[src/rtl/seq_stim_tx.sv]
// -----------------------------------------------------------------------------
// seq_stim_tx
//
// Serial stimulus transmitter for the sequence-detector FSMs. A parallel
// pattern is captured on an accepted start and shifted out on x one bit per
// clock, either MSB-first or LSB-first. Detector pulses fed back on hit are
// counted, with saturation, while the transfer is in flight. One extra FLUSH
// cycle after the last bit lets a Mealy or Moore detector react to that bit.
//
// Ports:
//   clk        rising-edge clock
//   reset      asynchronous reset, active low (0 = reset asserted)
//   start      transfer request, sampled only in IDLE
//   pattern    bits to send, captured on start acceptance
//   len        number of bits to send, clamped to WIDTH
//   msb_first  1: pattern[len-1] first; 0: pattern[0] first
//   idle_bit   level driven on x whenever no pattern bit is being sent
//   hit        detector output fed back for counting
//   x          registered serial bit to the detector
//   busy       high in SEND and FLUSH
//   done       one-cycle pulse while in DONE
//   bit_idx    index of the bit currently on x (0 = first bit sent)
//   hit_count  saturating count of hit samples taken in SEND and FLUSH
//   state      FSM state encoding, exported for monitoring
// -----------------------------------------------------------------------------
module seq_stim_tx #(
  parameter int WIDTH = 18,  // maximum pattern length in bits
  parameter int LEN_W = 5,   // width of len and bit_idx; 2**LEN_W > WIDTH
  parameter int CNT_W = 8    // width of the saturating hit counter
) (
  input  logic             clk,
  input  logic             reset,
  input  logic             start,
  input  logic [WIDTH-1:0] pattern,
  input  logic [LEN_W-1:0] len,
  input  logic             msb_first,
  input  logic             idle_bit,
  input  logic             hit,
  output logic             x,
  output logic             busy,
  output logic             done,
  output logic [LEN_W-1:0] bit_idx,
  output logic [CNT_W-1:0] hit_count,
  output logic [1:0]       state
);

  // ---------------------------------------------------------------------------
  // State encoding (exported on the state port, so the values are fixed)
  // ---------------------------------------------------------------------------
  localparam logic [1:0] ST_IDLE  = 2'b00;
  localparam logic [1:0] ST_SEND  = 2'b01;
  localparam logic [1:0] ST_FLUSH = 2'b10;
  localparam logic [1:0] ST_DONE  = 2'b11;

  localparam logic [LEN_W-1:0] WIDTH_L = LEN_W'(WIDTH);
  localparam logic [LEN_W-1:0] ONE_L   = LEN_W'(1);
  localparam logic [CNT_W-1:0] ONE_C   = CNT_W'(1);

  // ---------------------------------------------------------------------------
  // Registers and next-state values
  // ---------------------------------------------------------------------------
  logic [1:0]       state_q,     state_d;
  logic             x_q,         x_d;
  logic             busy_q,      busy_d;
  logic             done_q,      done_d;
  logic [LEN_W-1:0] bit_idx_q,   bit_idx_d;
  logic [CNT_W-1:0] hit_count_q, hit_count_d;
  logic [WIDTH-1:0] pat_q,       pat_d;     // captured pattern
  logic [LEN_W-1:0] len_q,       len_d;     // captured, clamped length
  logic             msb_q,       msb_d;     // captured bit order

  // ---------------------------------------------------------------------------
  // Bit selection helper
  //
  // An explicit compare-and-select mux instead of vec[pos]: pos is LEN_W bits
  // wide and can address past WIDTH-1, and this form returns a defined 0 for
  // such positions rather than an out-of-range read.
  // ---------------------------------------------------------------------------
  function automatic logic pick_bit(input logic [WIDTH-1:0] vec,
                                    input logic [LEN_W-1:0] pos);
    logic b;
    b = 1'b0;
    for (int i = 0; i < WIDTH; i++) begin
      if (pos == LEN_W'(i)) b = vec[i];
    end
    return b;
  endfunction

  // ---------------------------------------------------------------------------
  // Start-acceptance datapath (operates on the live inputs)
  // ---------------------------------------------------------------------------
  logic [LEN_W-1:0] len_clamped;
  logic [LEN_W-1:0] first_pos;
  logic             first_bit;

  assign len_clamped = (len > WIDTH_L) ? WIDTH_L : len;
  // For len==0 first_pos wraps, but first_bit is never used in that case.
  assign first_pos   = msb_first ? (len_clamped - ONE_L) : '0;
  assign first_bit   = pick_bit(pattern, first_pos);

  // ---------------------------------------------------------------------------
  // In-flight datapath (operates on the captured copies)
  // ---------------------------------------------------------------------------
  logic [LEN_W-1:0] next_idx;
  logic [LEN_W-1:0] next_pos;
  logic             next_bit;
  logic             last_bit;

  assign next_idx = bit_idx_q + ONE_L;
  // MSB-first walks down from len-1, LSB-first walks up from 0.
  assign next_pos = msb_q ? (len_q - ONE_L - next_idx) : next_idx;
  assign next_bit = pick_bit(pat_q, next_pos);
  assign last_bit = (bit_idx_q == (len_q - ONE_L));

  // ---------------------------------------------------------------------------
  // Hit counter: one sample per edge in SEND or FLUSH, saturating at all-ones
  // ---------------------------------------------------------------------------
  logic counting;
  logic cnt_full;

  assign counting = (state_q == ST_SEND) || (state_q == ST_FLUSH);
  assign cnt_full = &hit_count_q;

  // ---------------------------------------------------------------------------
  // Next-state logic
  // ---------------------------------------------------------------------------
  always_comb begin
    // NOTE: every signal written here gets a default first, so no path through
    // the case statement leaves one unassigned and no latch is inferred.
    state_d     = state_q;
    x_d         = idle_bit;
    bit_idx_d   = bit_idx_q;
    hit_count_d = hit_count_q;
    pat_d       = pat_q;
    len_d       = len_q;
    msb_d       = msb_q;

    if (counting && hit && !cnt_full) begin
      hit_count_d = hit_count_q + ONE_C;
    end

    case (state_q)
      ST_IDLE: begin
        if (start) begin
          pat_d       = pattern;
          msb_d       = msb_first;
          len_d       = len_clamped;
          hit_count_d = '0;
          bit_idx_d   = '0;
          if (len_clamped != '0) begin
            state_d = ST_SEND;
            x_d     = first_bit;
          end else begin
            // Empty transfer: skip straight to the done pulse.
            state_d = ST_DONE;
          end
        end
      end

      ST_SEND: begin
        if (last_bit) begin
          // The last bit has had its full cycle; x returns to idle_bit.
          state_d = ST_FLUSH;
        end else begin
          bit_idx_d = next_idx;
          x_d       = next_bit;
        end
      end

      ST_FLUSH: begin
        state_d = ST_DONE;
      end

      ST_DONE: begin
        state_d   = ST_IDLE;
        bit_idx_d = '0;
      end

      default: begin
        state_d   = ST_IDLE;
        bit_idx_d = '0;
      end
    endcase
  end

  // busy and done are registered from the next state so they are glitch-free
  // and line up exactly with the exported state.
  assign busy_d = (state_d == ST_SEND) || (state_d == ST_FLUSH);
  assign done_d = (state_d == ST_DONE);

  // ---------------------------------------------------------------------------
  // State registers
  // ---------------------------------------------------------------------------
  always_ff @(posedge clk or negedge reset) begin
    if (!reset) begin
      state_q     <= ST_IDLE;
      x_q         <= 1'b0;
      busy_q      <= 1'b0;
      done_q      <= 1'b0;
      bit_idx_q   <= '0;
      hit_count_q <= '0;
      pat_q       <= '0;
      len_q       <= '0;
      msb_q       <= 1'b0;
    end else begin
      // NOTE: non-blocking assignments here so every register samples the
      // values computed before this edge, independent of statement order.
      state_q     <= state_d;
      x_q         <= x_d;
      busy_q      <= busy_d;
      done_q      <= done_d;
      bit_idx_q   <= bit_idx_d;
      hit_count_q <= hit_count_d;
      pat_q       <= pat_d;
      len_q       <= len_d;
      msb_q       <= msb_d;
    end
  end

  // ---------------------------------------------------------------------------
  // Outputs
  // ---------------------------------------------------------------------------
  assign x         = x_q;
  assign busy      = busy_q;
  assign done      = done_q;
  assign bit_idx   = bit_idx_q;
  assign hit_count = hit_count_q;
  assign state     = state_q;

endmodule

[config.mk]
export PLATFORM = ihp-sg13g2
export DESIGN_NAME = seq_stim_tx
export DESIGN_NICKNAME = d
export VERILOG_FILES = /design/src/rtl/seq_stim_tx.sv
export SDC_FILE = /design/constraint.sdc
export NUM_CORES = 1
export LEC_CHECK = 0
export BUFFER_PORTS_ARGS = -buffer_cell sg13g2_buf_4
export CAP_MARGIN = 10
export CORE_ASPECT_RATIO = 0.5
export CORE_MARGIN = 22
export CORE_UTILIZATION = 58
export CTS_BUF_LIST = sg13g2_buf_16
export DETAILED_ROUTE_END_ITERATION = 7
export PLACE_DENSITY = 0.79
export SLEW_MARGIN = 20
export SYNTH_ARGS = -nofsm -noshare
export SYNTH_HDL_FRONTEND = slang
export SYNTH_SLANG_ARGS = --single-unit
[constraint.sdc]
create_clock -name clk -period 2.13 [get_ports clk]
set_input_delay 0.213 -clock clk [delete_from_list [all_inputs] [get_ports clk]]
set_output_delay 0.213 -clock clk [all_outputs]
set_load 0.01 [all_outputs]
[ihp-sg13g2_excerpts/config.mk]
# From ihp-sg13g2/config.mk (excerpt)
# A value set with ?= is a default, which the design's own settings replace.
export DONT_USE_CELLS += \
sg13g2_lgcp_1 \
sg13g2_sighold \
sg13g2_slgcp_1 \
sg13g2_dfrbp_2
export MIN_ROUTING_LAYER    ?= Metal2
export MAX_ROUTING_LAYER    ?= Metal5
[ihp-sg13g2_excerpts/tech.lef]
# From ihp-sg13g2/lef/sg13g2_tech.lef (excerpt)
LAYER Metal1
  TYPE ROUTING ;
  DIRECTION HORIZONTAL ;
  PITCH 0.42 ;
  WIDTH 0.16 ;
END Metal1
LAYER Metal2
  TYPE ROUTING ;
  DIRECTION VERTICAL ;
  PITCH 0.48 ;
  WIDTH 0.20 ;
END Metal2
LAYER Metal3
  TYPE ROUTING ;
  DIRECTION HORIZONTAL ;
  PITCH 0.42 ;
  WIDTH 0.20 ;
END Metal3
LAYER Metal4
  TYPE ROUTING ;
  DIRECTION VERTICAL ;
  PITCH 0.48 ;
  WIDTH 0.20 ;
END Metal4
LAYER Metal5
  TYPE ROUTING ;
  DIRECTION HORIZONTAL ;
  PITCH 0.42 ;
  WIDTH 0.20 ;
END Metal5
# From ihp-sg13g2/lef/sg13g2_stdcell.lef (excerpt)
SITE CoreSite
  CLASS CORE ;
  SIZE 0.48 BY 3.78 ;
END CoreSite
[ihp-sg13g2_excerpts/setRC.tcl]
# From ihp-sg13g2/setRC.tcl (excerpt)
# kohm/um and pF/um, for estimates until the routed wires are extracted.
set_layer_rc -layer Metal2 -resistance 2.53519E-03 -capacitance 1.69121E-04
set_layer_rc -layer Metal3 -resistance 1.54329E-03 -capacitance 1.82832E-04
set_layer_rc -layer Metal4 -resistance 6.31424E-04 -capacitance 1.66454E-04
set_layer_rc -layer Metal5 -resistance 6.84051E-04 -capacitance 8.57431E-05
set_wire_rc -signal -resistance 2.07259E-03 -capacitance 1.73072E-04
set_wire_rc -clock -resistance 2.48603E-03 -capacitance 1.44812E-04
[ihp-sg13g2_excerpts/cells.lib]
/* Excerpt of the cell library that the flow read, with its values unchanged. Cells: for some kinds
   of gate, the type with the most total area after synthesis (run 1). It also covers part of the
   worst setup path after synthesis (run 1). Some of that path's arcs have their delay table, with
   only the index points near the path's slews and loads. Of an arc's conditions, only those that
   set its delay on the path are kept. Everything else is left out. */
/* ihp-sg13g2/lib/sg13g2_stdcell_typ_1p20V_25C.lib */
library (sg13g2_stdcell_typ_1p20V_25C) {
  delay_model : table_lookup;
  capacitive_load_unit (1,pf);
  leakage_power_unit : "1pW";
  time_unit : "1ns";
  voltage_unit : "1V";
  input_threshold_pct_fall : 50;
  input_threshold_pct_rise : 50;
  nom_temperature : 25;
  nom_voltage : 1.2;
  output_threshold_pct_fall : 50;
  output_threshold_pct_rise : 50;
  slew_lower_threshold_pct_fall : 20;
  slew_lower_threshold_pct_rise : 20;
  slew_upper_threshold_pct_fall : 80;
  slew_upper_threshold_pct_rise : 80;
  operating_conditions (sg13g2_stdcell_typ_1p20V_25C) {
    process : 1;
    temperature : 25;
    voltage : 1.2;
  }
  lu_table_template (TIMING_DELAY_7x7ds1) {
    variable_1 : input_net_transition;
    variable_2 : total_output_net_capacitance;
  }
  cell (sg13g2_a21oi_1) {
    area : 9.072;
    pin (Y) {
      direction : "output";
      function : "!((A1*A2)+B1)";
      max_capacitance : 0.3;
      timing () {
        related_pin : "A2";
        timing_sense : negative_unate;
        timing_type : combinational;
        cell_fall (TIMING_DELAY_7x7ds1) {
          index_1 ("0.0186, 0.0966, 0.174");
          index_2 ("0.001, 0.0234, 0.039");
          values ( \
            "0.0437264, 0.138243, 0.202253", \
            "0.0725252, 0.175583, 0.240124", \
            "0.0914559, 0.207923, 0.275062" \
          );
        }
      }
    }
    pin (A1) {
      direction : "input";
      capacitance : 0.00301392;
      rise_capacitance : 0.00298592;
      fall_capacitance : 0.00304192;
    }
    pin (A2) {
      direction : "input";
      capacitance : 0.00304949;
      rise_capacitance : 0.00309582;
      fall_capacitance : 0.00300316;
    }
    pin (B1) {
      direction : "input";
      capacitance : 0.00287829;
      rise_capacitance : 0.0029488;
      fall_capacitance : 0.00280779;
    }
  }
  cell (sg13g2_buf_16) {
    area : 45.36;
    pin (X) {
      direction : "output";
      function : "A";
      max_capacitance : 4.8;
      timing () {
        related_pin : "A";
        timing_sense : positive_unate;
        timing_type : combinational;
        cell_fall (TIMING_DELAY_7x7ds1) {
          index_1 ("0.0186, 0.0966");
          index_2 ("0.001, 0.3744");
          values ( \
            "0.0631229, 0.12956", \
            "0.100157, 0.167888" \
          );
        }
      }
    }
    pin (A) {
      direction : "input";
      capacitance : 0.0170499;
      rise_capacitance : 0.0173358;
      fall_capacitance : 0.016764;
    }
  }
  cell (sg13g2_dfrbpq_1) {
    area : 48.9888;
    cell_leakage_power : 510.516;
    pin (Q) {
      direction : "output";
      function : "IQ";
      max_capacitance : 0.3;
      timing () {
        related_pin : "CLK";
        timing_sense : non_unate;
        timing_type : rising_edge;
        cell_fall (TIMING_DELAY_7x7ds1) {
          index_1 ("0.0186, 0.0966");
          index_2 ("0.001, 0.0234");
          values ( \
            "0.154285, 0.209118", \
            "0.191894, 0.246853" \
          );
        }
      }
    }
    pin (CLK) {
      direction : "input";
      capacitance : 0.00276968;
      rise_capacitance : 0.00296935;
      fall_capacitance : 0.00253673;
    }
    pin (D) {
      direction : "input";
      capacitance : 0.00141962;
      rise_capacitance : 0.00140953;
      fall_capacitance : 0.00142972;
    }
    pin (RESET_B) {
      direction : "input";
      capacitance : 0.00508666;
      rise_capacitance : 0.00509659;
      fall_capacitance : 0.00507838;
    }
    ff (IQ,IQN) {
      clear : "RESET_B'";
      clocked_on : "CLK";
      next_state : "D";
    }
  }
  cell (sg13g2_mux2_1) {
    area : 18.144;
    cell_leakage_power : 246.339;
    pin (X) {
      direction : "output";
      function : "(!S*A0)+(S*A1)";
      max_capacitance : 0.3;
    }
    pin (A0) {
      direction : "input";
      capacitance : 0.00278055;
      rise_capacitance : 0.00282301;
      fall_capacitance : 0.00273808;
    }
    pin (A1) {
      direction : "input";
      capacitance : 0.00288461;
      rise_capacitance : 0.0029269;
      fall_capacitance : 0.00284232;
    }
    pin (S) {
      direction : "input";
      capacitance : 0.00505031;
      rise_capacitance : 0.00509659;
      fall_capacitance : 0.00500403;
    }
  }
  cell (sg13g2_mux4_1) {
    area : 38.1024;
    pin (X) {
      direction : "output";
      function : "(A0*(!S0*!S1))+(A1*(S0*!S1))+(A2*(!S0*S1))+(A3*(S0*S1))";
      max_capacitance : 0.3;
      timing () {
        related_pin : "S0";
        timing_sense : negative_unate;
        timing_type : combinational;
        when : "(A2 * !A3 * S1)";
        cell_fall (TIMING_DELAY_7x7ds1) {
          index_1 ("0.174, 0.3294, 0.6408");
          index_2 ("0.001, 0.0234");
          values ( \
            "0.259685, 0.3404", \
            "0.296848, 0.377372", \
            "0.352369, 0.433161" \
          );
        }
      }
    }
    pin (A0) {
      direction : "input";
      capacitance : 0.0027824;
      rise_capacitance : 0.00282588;
      fall_capacitance : 0.00273892;
    }
    pin (A1) {
      direction : "input";
      capacitance : 0.00275974;
      rise_capacitance : 0.00280055;
      fall_capacitance : 0.00271894;
    }
    pin (A2) {
      direction : "input";
      capacitance : 0.00278105;
      rise_capacitance : 0.0028228;
      fall_capacitance : 0.0027393;
    }
    pin (A3) {
      direction : "input";
      capacitance : 0.00284281;
      rise_capacitance : 0.00288339;
      fall_capacitance : 0.00280222;
    }
    pin (S0) {
      direction : "input";
      capacitance : 0.00824878;
      rise_capacitance : 0.00983066;
      fall_capacitance : 0.0066669;
    }
    pin (S1) {
      direction : "input";
      capacitance : 0.00501805;
      rise_capacitance : 0.0050733;
      fall_capacitance : 0.0049628;
    }
  }
  cell (sg13g2_nand2b_2) {
    area : 14.5152;
    pin (Y) {
      direction : "output";
      function : "!(!A_N*B)";
      max_capacitance : 0.6;
      timing () {
        related_pin : "A_N";
        timing_sense : positive_unate;
        timing_type : combinational;
        cell_fall (TIMING_DELAY_7x7ds1) {
          index_1 ("0.0186, 0.0966");
          index_2 ("0.001, 0.0468");
          values ( \
            "0.0842136, 0.188233", \
            "0.122387, 0.226631" \
          );
        }
      }
    }
    pin (A_N) {
      direction : "input";
      capacitance : 0.00219968;
      rise_capacitance : 0.00223209;
      fall_capacitance : 0.00216728;
    }
    pin (B) {
      direction : "input";
      capacitance : 0.00561566;
      rise_capacitance : 0.00570838;
      fall_capacitance : 0.00552294;
    }
  }
  cell (sg13g2_nor2_1) {
    area : 7.2576;
    cell_leakage_power : 82.9235;
    pin (Y) {
      direction : "output";
      function : "!(A+B)";
      max_capacitance : 0.3;
    }
    pin (A) {
      direction : "input";
      capacitance : 0.00304068;
      rise_capacitance : 0.00301218;
      fall_capacitance : 0.00306918;
    }
    pin (B) {
      direction : "input";
      capacitance : 0.00291906;
      rise_capacitance : 0.00299277;
      fall_capacitance : 0.00284534;
    }
  }
  cell (sg13g2_o21ai_1) {
    area : 9.072;
    cell_leakage_power : 126.64;
    pin (Y) {
      direction : "output";
      function : "!((A1+A2)*B1)";
      max_capacitance : 0.3;
      timing () {
        related_pin : "A1";
        timing_sense : negative_unate;
        timing_type : combinational;
        cell_fall (TIMING_DELAY_7x7ds1) {
          index_1 ("0.0186, 0.0966");
          index_2 ("0.001, 0.0234, 0.039");
          values ( \
            "0.0463427, 0.141384, 0.206096", \
            "0.0732122, 0.176555, 0.241735" \
          );
        }
      }
    }
    pin (A1) {
      direction : "input";
      capacitance : 0.00337155;
      rise_capacitance : 0.00346418;
      fall_capacitance : 0.00327892;
    }
    pin (A2) {
      direction : "input";
      capacitance : 0.0033406;
      rise_capacitance : 0.00352754;
      fall_capacitance : 0.00315366;
    }
    pin (B1) {
      direction : "input";
      capacitance : 0.00320963;
      rise_capacitance : 0.00329962;
      fall_capacitance : 0.00311964;
    }
  }
  cell (sg13g2_xnor2_1) {
    area : 14.5152;
    cell_leakage_power : 194.767;
    pin (Y) {
      direction : "output";
      function : "!(A^B)";
      max_capacitance : 0.3;
      timing () {
        related_pin : "B";
        timing_sense : non_unate;
        timing_type : combinational;
        cell_rise (TIMING_DELAY_7x7ds1) {
          index_1 ("0.0186, 0.0966");
          index_2 ("0.0234, 0.039");
          values ( \
            "0.18021, 0.270233", \
            "0.216223, 0.306536" \
          );
        }
      }
    }
    pin (A) {
      direction : "input";
      capacitance : 0.00562179;
      rise_capacitance : 0.00565498;
      fall_capacitance : 0.0055886;
    }
    pin (B) {
      direction : "input";
      capacitance : 0.00508831;
      rise_capacitance : 0.00510961;
      fall_capacitance : 0.00506701;
    }
  }
}
# Cells and area after synthesis (run 1), for the excerpt's cell types
# synth_cell_usage
lib_cell	count	total_area_um2
dfrbpq_1	42	2057.5
mux2_1	26	471.7
o21ai_1	27	244.9
xnor2_1	15	217.7
nor2_1	26	188.7
a21oi_1	20	181.4
mux4_1	4	152.4
buf_16	1	45.4
nand2b_2	1	14.5
other types (25)	138	1397.0
all cells	300	4971.3

# Slew, load and delay along the worst setup path after synthesis (run 1)
# No wires, ideal clock.
# synth_launch
path_type	flip-flop to flip-flop
launch_clock_arrival_ns	0.0000
# synth_path_arcs
lib_cell	arc	edge_in_out	input_transition_ns	load_cap_pF	arc_delay_ns
dfrbpq_1	CLK -> Q	rise -> fall	0.0000	0.0168	0.1839
buf_16	A -> X	fall -> fall	0.0597	0.0300	0.0878
nand2b_2	A_N -> Y	fall -> fall	0.0230	0.0176	0.1241
o21ai_1	A2 -> Y	fall -> rise	0.0832	0.0031	0.0981
a21oi_1	A2 -> Y	rise -> fall	0.0764	0.0051	0.0834
xnor2_1	B -> Y	fall -> rise	0.0636	0.0360	0.2735
mux4_1	S0 -> X	rise -> fall	0.3210	0.0028	0.3013
mux4_1	A3 -> X	fall -> fall	0.0436	0.0031	0.1889
nor2_1	A -> Y	fall -> rise	0.0404	0.0029	0.0600
mux2_1	A1 -> X	rise -> rise	0.0541	0.0035	0.0971
o21ai_1	A1 -> Y	rise -> fall	0.0349	0.0014	0.0538
# synth_capture
t_arrival_ns	1.5520
required_time_ns	2.0082
path_slack_ns	0.4562

==> results of run 1 <==
registers in the layout (all words and copies together) (netlist names):
signal,flops
done,1
hit_count,8
busy,1
msb_q,1
state,2
bit_idx,5
pat_q,18
x,1
len_q,5
cells by family after synthesis:
kind of cell	after synthesis
and+or+nand+nor	112
AOI/OAI and AO/OA	61
DFF	42
muxes	32
buffers and inverters	31
xor gates and xnor gates	22
power breakdown:
group	switching [mW]	internal, mW
clock	0.263	0.622
combinational	0.791	0.946
sequential	0.202	1.55
total	1.26	3.12
layer usage:
metal	vias to the layer above	share of wire [%]	global-route usage (%)
Metal1	1237	-	-
Metal2	1153	52	19.38
Metal3	69	45	11.44
Metal4	2	2.9	0
Metal5	-	0.31	0
per-stage QoR:
stage	cell area [um^2]	std cells	setup WS [ps]	hold WS, ps
3_5_place_dp	5612	357	232.2	305.8
3_3_place_gp	5612	357	345.4	295.1
5_1_grt	6053	372	19.44	242.1
2_1_floorplan	4971	300	456.2	296.8
6_report	6053	372	184.9	250.8
4_1_cts	6053	372	217.7	240.1
layout make-up:
class / instances / area [um^2]
multi-input combinational: 227 / 2611
fill: 367 / 2337
sequential: 42 / 2058
timing repair buffer: 72 / 856.4
clock buffer: 9 / 408.2
inverter: 16 / 87.09
clock inverter: 6 / 32.66
path summary, 6_finish.rpt:
path                                     endpoint  slack [ps]  depth (start not counted)
hold / removal             hit_count[6]$_DFF_PN0_         250                          1
setup / recovery                      x$_DFF_PN0_         180                         10
hold reg to reg             pat_q[16]$_DFFE_PN0P_         320                          1
max in group asynchronous  bit_idx[2]$_DFFE_PN0P_        1360                          3
setup reg to reg                      x$_DFF_PN0_         180                         10
min in group clk            pat_q[14]$_DFFE_PN0P_         250                          2
cell usage in the layout, fill, tap and decap left out, drive strengths merged, types with 12 or more instances in the layout:
cell type,count
buf,81
nand2,17
dfrbpq,42
inv,22
o21ai,27
nor2,26
mux2,28
xnor2,15
nand3,15
a21oi,20
nor2b,12
critical path, stage by stage (launching register included):
cell	delay, ps
dfrbpq_1	270
buf_1	200
a21oi_1	60
or4_2	210
a221oi_1	190
mux2_1	210
xnor2_1	160
nor4_1	220
nor2_1	80
mux2_1	130
o21ai_1	80
==> impl_metrics.py, run 1 <==
metrics = {
    "power_and_ir_drop": {
        "vdd_ir_drop_max_mv": 8.198,
        "p_per_area_nw_per_um2": 722.8,
        "power_mw": 4.375,
        "p_leak_nw": 194.6,
    },
    "critical_path": {
        "worstSetupPathType": "register to register",
        "endpoint_kind": "register",
        "required_ps": 2160,
        "crit_start": "bit_idx[0]$_DFFE_PN0P_",
        "critPathMaxFanout": 8,
        "startpoint_type": "register",
        "r2r-start": "bit_idx[0]$_DFFE_PN0P_",
        "cp.arrival_ps": 1980,
    },
    "die": {
        "ioPinCount": 47,
        "die_x_um": 174.9,
        "dieArea_um2": 19150,
        "die_y_um": 109.5,
        "rows": 17,
        "well_tap_count": 0,
        "core_um2": 8390,
        "initial_utilization_pct": 59.26,
    },
    "timing": {
        "fin_crit_ps": 1945,
        "setup_viol": 0,
        "min_period_over_period_pct": 91.32,
        "fin_setup_tns_ps": 0,
        "rsz0062_at_grt": "false",
        "tightest_slew_ps": 461.5,
        "clock.fmax_mhz": 514.1,
        "final.setup_skew_ps": 2.625,
        "timing.final.max_slew_violations": 0,
        "relSlewSlack_pct": 81.59,
        "hold_viol_final": 0,
        "drv_fanout": 0,
    },
    "yosys": {
        "synth_comb_area_leader": "simple AND/OR/NAND/NOR gates",
        "yosysTopAreaCell": "dfrbpq_1",
        "syn_nets": 329,
        "synth_mux_area_share_pct": 13.36,
        "seq_area_frac_synth_pct": 41.39,
        "synthTopCellsByCount": "42 x dfrbpq_1, 27 x o21ai_1, 26 x mux2_1, 26 x nor2_1, 20 x a21oi_1",
        "avgSynthCellArea_um2": 16.57,
        "synth_cell_types": 34,
        "ys_ff_latch": 42,
        "synth_ff_type": "dfrbpq_1",
        "synth_area_leaders": "dfrbpq_1 41%, mux2_1 9.5%, o21ai_1 4.9%",
        "ys_warn_count": 1,
        "synthXorXnorAreaFrac_pct": 6.424,
        "synth_top_area_share_pct": 41.39,
        "synthSimpleGateAreaFrac_pct": 20.40,
        "synth_compound_area_share_pct": 12.33,
        "syn_inst": 300,
        "synth_most_common_cell": "dfrbpq_1",
        "synthesis.area_um2": 4971,
    },
    "drt": {
        "via_per_inst": 6.616,
        "drc": 0,
        "wl_metal2_mm": 5.362,
        "antenna_left": 0,
        "dr_wl_metal4_um": 303,
        "route.metal3.wl_mm": 4.584,
        "wl_mm": 10.28,
        "drt_iter0_drc": 189,
        "vias": 2461,
        "avgRoutedWirePerCell_um": 27.64,
        "first_pass_iters": 4,
    },
    "finish": {
        "antenna_cells": 0,
        "final_util_pct": 72.15,
        "drive_gt1_share_pct": 16.40,
        "nets": 397,
        "area_delta_synth_final_pct": 21.75,
    },
    "global_routing": {
        "antenna_found_initial": 0,
        "grt_max_degree": 9,
        "track_usage_pct": 7.464,
        "grt_overflow": 0,
        "grt_pass1_vias": 2497,
        "grt_pass1_wl_mm": 16.43,
    },
    "clocking": {
        "cts_setup_buffers": 0,
        "tritoncts.num_buffers": 9,
        "clk_latency_ps": 160,
        "cts_sinks": 42,
        "cts_hold_buffers": 0,
        "cts_tree": "done",
        "clockBufferDepth": 2,
        "post_cts_resized": 0,
        "cts.clk_slew.worst_paths_ps": 20,
        "cts-root-buf": "buf_16",
        "h-tree-depth": 3,
    },
    "outcome": {
        "outcome": "complete, no violations",
    },
    "place": {
        "hpwl_mm": 8.000,
        "place_congestion": 0.5152,
        "numPortBuffers": 46,
    },
    "run": {
        "maxCapViolations": 0,
    },
    "min_path": {
        "hp-class": "primary input to async pin",
    },
}
Note: power is estimated with default switching activity, not from simulation.
==> inputs of run 2 (changes only) <==
--- a/config.mk
+++ b/config.mk
@@ -13,6 +13,7 @@
 export CTS_BUF_LIST = sg13g2_buf_16
 export DETAILED_ROUTE_END_ITERATION = 7
 export PLACE_DENSITY = 0.79
+export RECOVER_POWER = 25
 export SLEW_MARGIN = 20
 export SYNTH_ARGS = -nofsm -noshare
 export SYNTH_HDL_FRONTEND = slang
==> run 2 against run 1 <==
Compared with the run above:
- non-clock buffer count is the same
- clock power is essentially flat
- utilization shrank 0.35 points
- sequential share of layout area grew 0.16 points
- die area is the same
- combinational power is essentially flat
- sequential power is essentially flat
- via count grew 0.89%
- design area shrank 0.48%
- fmax grew 0.12%
- register-to-register slack is essentially flat
- routed wire length is essentially flat
- critical endpoint unchanged
==> impl_metrics.py, run 2 (synthesized netlist as in run 1, its figures left out) <==
metrics = {
    "outcome": {
        "outcome": "complete, no violations",
    },
    "die": {
        "well_tap_count": 0,
        "core_um2": 8390,
        "initial_utilization_pct": 59.26,
        "die_x_um": 174.9,
        "rows": 17,
        "ioPinCount": 47,
        "die_y_um": 109.5,
        "dieArea_um2": 19150,
    },
    "timing": {
        "setup_slack_ps": 187.3,
        "holdWs_ps": 251.3,
        "timing.final.max_slew_violations": 0,
        "clock.fmax_mhz": 514.7,
        "fin_setup_tns_ps": 0,
        "relSlewSlack_pct": 81.38,
        "fin_crit_ps": 1943,
        "tightest_slew_ps": 466.8,
        "hold_viol_final": 0,
        "rsz0062_at_grt": "false",
        "setup_viol": 0,
        "final.setup_skew_ps": 1.243,
        "drv_fanout": 0,
        "min_period_over_period_pct": 91.21,
    },
    "global_routing": {
        "grt_pass1_wl_mm": 16.43,
        "antenna_found_initial": 0,
        "use_metal4_pct": 0,
        "grt_use_metal3_pct": 11.44,
        "use_metal2_pct": 19.38,
        "grt_max_degree": 9,
        "grt_pass1_vias": 2497,
        "track_usage_pct": 7.464,
        "busiest_layer": "Metal2",
        "grt_overflow": 0,
    },
    "clocking": {
        "tritoncts.num_buffers": 9,
        "cts-root-buf": "buf_16",
        "post_cts_resized": 0,
        "h-tree-depth": 3,
        "cts_tree": "done",
        "clockBufferDepth": 2,
        "cts_sinks": 42,
        "cts.clk_slew.worst_paths_ps": 20,
        "cts_hold_buffers": 0,
        "clk_latency_ps": 160,
        "cts_setup_buffers": 0,
    },
    "finish": {
        "antenna_cells": 0,
        "regMostFlops": "pat_q",
        "drive_gt1_share_pct": 14.78,
        "final_common_cell": "dfrbpq_1",
        "final_cell_mix": "42 x dfrbpq_1, 40 x buf_4, 30 x buf_1",
        "fin_area_um2": 6024,
        "final_cells": 372,
        "fillers": 370,
        "nets": 397,
        "largest_register_ffs": 18,
        "area_delta_synth_final_pct": 21.17,
        "final_util_pct": 71.80,
    },
    "power_and_ir_drop": {
        "p_per_area_nw_per_um2": 723.7,
        "power_mw": 4.360,
        "p_leak_nw": 194.9,
        "vdd_ir_drop_max_mv": 8.144,
    },
    "drt": {
        "drc": 0,
        "wl_mm": 10.28,
        "via_per_inst": 6.675,
        "avgRoutedWirePerCell_um": 27.65,
        "antenna_left": 0,
        "vias": 2483,
        "drt_iter0_drc": 196,
        "first_pass_iters": 4,
    },
    "critical_path": {
        "endpoint_kind": "register",
        "required_ps": 2170,
        "reg2reg_to": "x$_DFF_PN0_",
        "r2r_slack_ps": 190,
        "worstSetupPathType": "register to register",
        "startpoint_type": "register",
        "r2r-start": "bit_idx[0]$_DFFE_PN0P_",
        "critPathMaxFanout": 8,
        "cp.arrival_ps": 1980,
        "r2r_cells": 9,
    },
    "place": {
        "numPortBuffers": 46,
        "place_congestion": 0.5152,
        "dp_cells": 357,
        "post_dp_cell_area_um2": 5612,
        "pre_cts_slack_ps": 232.2,
        "hpwl_mm": 8.000,
    },
    "min_path": {
        "whs_path_depth": 2,
        "hold_start": "pattern[14]",
        "hold_path_end": "pat_q[14]$_DFFE_PN0P_",
        "hp-class": "primary input to register",
    },
    "run": {
        "maxCapViolations": 0,
    },
}
## run 2: cell types whose count changed in the layout (fill, tap and decap cells not counted), sizes merged
| cell | change |
|---|---|
| buf | -2 |
| dlygate4sd2 | +2 |
## run 2: final cells by class
cell class	count	area, um^2	share of cell area [%]
Clock buffer	9	408.2	6.777
Multi-Input combinational cell	227	2611	43.34
Timing Repair Buffer	72	827.4	13.73
Sequential cell	42	2058	34.16
Inverter	16	87.09	1.446
Clock inverter	6	32.66	0.5422
## run 2: how the worst max path moves through the flow
stage	start	endpoint	cells after the start
final	bit_idx[0]$_DFFE_PN0P_	x$_DFF_PN0_	9
after global routing	bit_idx[0]$_DFFE_PN0P_	x$_DFF_PN0_	10
after CTS	bit_idx[0]$_DFFE_PN0P_	x$_DFF_PN0_	10
after detailed placement	bit_idx[0]$_DFFE_PN0P_	x$_DFF_PN0_	9
after global placement	bit_idx[0]$_DFFE_PN0P_	x$_DFF_PN0_	10
after floorplan	len_q[0]$_DFFE_PN0P_	x$_DFF_PN0_	10
## run 2: critical path: stages, from the launching register on
cell and delay (ps):
dfrbpq_1 270, nand2b_2 140, o21ai_1 120, a21oi_1 100, xnor2_1 390, mux4_1 340
mux4_1 210, nor2_1 80, mux2_1 110, o21ai_1 60
## run 2: layer usage
layer	vias up	part of all wire (%)	wire, um
Metal4	4	3.8	392
Metal5	-	0.088	9
Metal1	1238	-	-
Metal2	1152	51	5259
Metal3	89	45	4623
## run 2: where the power goes
part           switching (mW)  internal, mW
clock                   0.263         0.622
sequential              0.200          1.55
combinational           0.789         0.935
total                    1.25          3.11
==> inputs of run 3 (changes only) <==
--- a/config.mk
+++ b/config.mk
@@ -7,7 +7,7 @@
 export LEC_CHECK = 0
 export BUFFER_PORTS_ARGS = -buffer_cell sg13g2_buf_4
 export CAP_MARGIN = 10
-export CORE_ASPECT_RATIO = 0.5
+export CORE_ASPECT_RATIO = 1.4
 export CORE_MARGIN = 22
 export CORE_UTILIZATION = 58
 export CTS_BUF_LIST = sg13g2_buf_16
==> run 3 against run 2 <==
Compared with the run above:
- total power decreased by 0.25%
- sequential power about the same
- first-iteration DRC count is 7.7% higher
- clock power shrank 0.7%
- hold slack better by 1.3 ps
- critical endpoint unchanged
- clock skew is 1.8 ps higher
- highest routed layer is now Metal4
- largest cell class unchanged
- clock-buffer cell count is the same
- via count decreased by 1.6%
==> impl_metrics.py, run 3 (synthesized netlist as in run 1, its figures left out) <==
metrics = {
    "place": {
        "hpwl_mm": 7.908,
        "place_congestion": 0.5095,
        "numPortBuffers": 46,
        "post_dp_cell_area_um2": 5636,
    },
    "drt": {
        "drc": 0,
        "avgRoutedWirePerCell_um": 26.67,
        "via_per_inst": 6.550,
        "wl_mm": 9.949,
        "drt_iter0_drc": 211,
        "dr_wl_metal4_um": 555,
        "route.metal3.wl_mm": 3.654,
        "antenna_left": 0,
        "first_pass_iters": 4,
        "vias": 2443,
        "wl_metal2_mm": 5.738,
    },
    "timing": {
        "fin_crit_ps": 1897,
        "clock.fmax_mhz": 527.2,
        "fin_setup_tns_ps": 0,
        "final.setup_skew_ps": 3.055,
        "min_period_over_period_pct": 89.04,
        "hold_viol_final": 0,
        "relSlewSlack_pct": 85.22,
        "setup_viol": 0,
        "timing.final.max_slew_violations": 0,
        "rsz0062_at_grt": "false",
        "drv_fanout": 0,
        "tightest_slew_ps": 370.5,
    },
    "power_and_ir_drop": {
        "power_frac_clock_pct": 20.2,
        "vdd_ir_drop_max_mv": 7.007,
        "intPower_mw": 3.125,
        "seqPwrFrac_pct": 40.3,
        "p_sw_share_pct": 28.15,
        "power_mw": 4.349,
        "p_leak_nw": 180.9,
        "p_per_area_nw_per_um2": 716.5,
        "combPwrFrac_pct": 39.5,
        "p_sw_mw": 1.224,
    },
    "critical_path": {
        "path_cells": "buf_1 -> buf_1 -> nand3_1 -> xnor2_1 -> nor4_1 -> a21oi_1 -> o21ai_1 -> nand3_1 -> xnor2_1 -> mux2_1 -> o21ai_1",
        "endpoint_kind": "register",
        "worst_path_largest_cell_delay_ps": 240,
        "worstSetupPathType": "register to register",
        "cpMaxStageDelayCell": "dfrbpq_1",
        "cp.arrival_ps": 1930,
        "required_ps": 2160,
        "critPathMaxFanout": 6,
        "startpoint_type": "register",
    },
    "die": {
        "well_tap_count": 0,
        "die_x_um": 122.2,
        "rows": 28,
        "core_um2": 8230,
        "dieArea_um2": 18770,
        "die_y_um": 153.5,
        "initial_utilization_pct": 60.41,
        "ioPinCount": 47,
    },
    "clocking": {
        "cts_sinks": 42,
        "cts.clk_slew.worst_paths_ps": 20,
        "cts_hold_buffers": 0,
        "clockBufferDepth": 2,
        "cts_setup_buffers": 0,
        "h-tree-depth": 3,
        "cts_tree": "done",
        "tritoncts.num_buffers": 9,
        "post_cts_resized": 0,
        "cts-root-buf": "buf_16",
        "clk_latency_ps": 160,
    },
    "finish": {
        "largest_register_ffs": 18,
        "nets": 398,
        "final_cell_mix": "45 x buf_4, 42 x dfrbpq_1, 27 x o21ai_1, 27 x buf_1",
        "drive_gt1_share_pct": 16.35,
        "antenna_cells": 0,
        "fin_area_um2": 6069,
        "regMostFlops": "pat_q",
        "area_delta_synth_final_pct": 22.08,
        "final_common_cell": "buf_4",
    },
    "run": {
        "maxCapViolations": 0,
    },
    "global_routing": {
        "grt_pass1_vias": 2389,
        "grt_overflow": 0,
        "antenna_found_initial": 0,
        "grt_pass1_wl_mm": 16.10,
        "grt_max_degree": 9,
        "track_usage_pct": 7.808,
    },
    "min_path": {
        "hp-class": "primary input to register",
    },
    "outcome": {
        "outcome": "complete, no violations",
    },
}
==> run 3: cell types whose count changed in the layout (fill, tap and decap cells not counted) <==
cell,delta
buf_4,+5
buf_1,-3
dlygate4sd2_1,-2
buf_8,+1
==> run 3: path summary, 6_finish.rpt <==
check,cells after the start,start,to,slack (ps)
worst max-delay path,11,bit_idx[0]$_DFFE_PN0P_,x$_DFF_PN0_,230
worst min-delay path,2,pattern[1],pat_q[1]$_DFFE_PN0P_,250
worst max register to register,11,bit_idx[0]$_DFFE_PN0P_,x$_DFF_PN0_,230
worst min register to register,1,pat_q[14]$_DFFE_PN0P_,pat_q[14]$_DFFE_PN0P_,310
max in group asynchronous,3,reset,pat_q[0]$_DFFE_PN0P_,1160
min in group asynchronous,1,reset,hit_count[1]$_DFF_PN0_,390
==> run 3: area by class of cell <==
| class | count | area, um^2 |
|---|---|---|
| Clock inverter | 6 | 32.66 |
| Multi-Input combinational cell | 227 | 2611 |
| Timing Repair Buffer | 73 | 872.7 |
| Fill cell | 379 | 2161 |
| Clock buffer | 9 | 408.2 |
| Inverter | 16 | 87.09 |
| Sequential cell | 42 | 2058 |
==> run 3: routing by layer <==
| metal | track usage, % | part of all wire (%) | vias to the layer above |
|---|---|---|---|
| Metal1 | - | - | 1247 |
| Metal2 | 22.37 | 58 | 1123 |
| Metal3 | 9.917 | 37 | 73 |
| Metal4 | 0.2732 | 5.6 | 0 |
| Metal5 | 0 | 0 | - |
==> run 3: critical path: cells and delay by family (launching register included) <==
family / cells / cell delay, ps
and+or+nand+nor: 3 / 470
buffers and inverters: 2 / 320
AOI/OAI and AO/OA: 3 / 320
DFF: 1 / 240
xor gates and xnor gates: 2 / 250
muxes: 1 / 180
==> run 3: through the flow <==
stage	utilization (%)	instances	setup slack [ps]	hold WS, ps
final	73.74	373	233.3	252.6
after global routing	73.74	373	93.58	241.5
after CTS	73.83	373	265.2	237.9
after detailed placement	68.47	358	277.8	308.9
after global placement	68.30	356	329.0	300.5
after floorplan	-	300	456.2	296.8
==> run 3: power by group through the flow <==
stage / clock network [mW] / registers [mW] / logic (mW)
5_1_grt: 0.920 / 1.79 / 1.87
3_3_place_gp: 0 / 1.74 / 1.69
6_report: 0.878 / 1.75 / 1.72
3_5_place_dp: 0 / 1.76 / 1.71
4_1_cts: 0.888 / 1.75 / 1.73
2_1_floorplan: 0 / 1.71 / 1.36
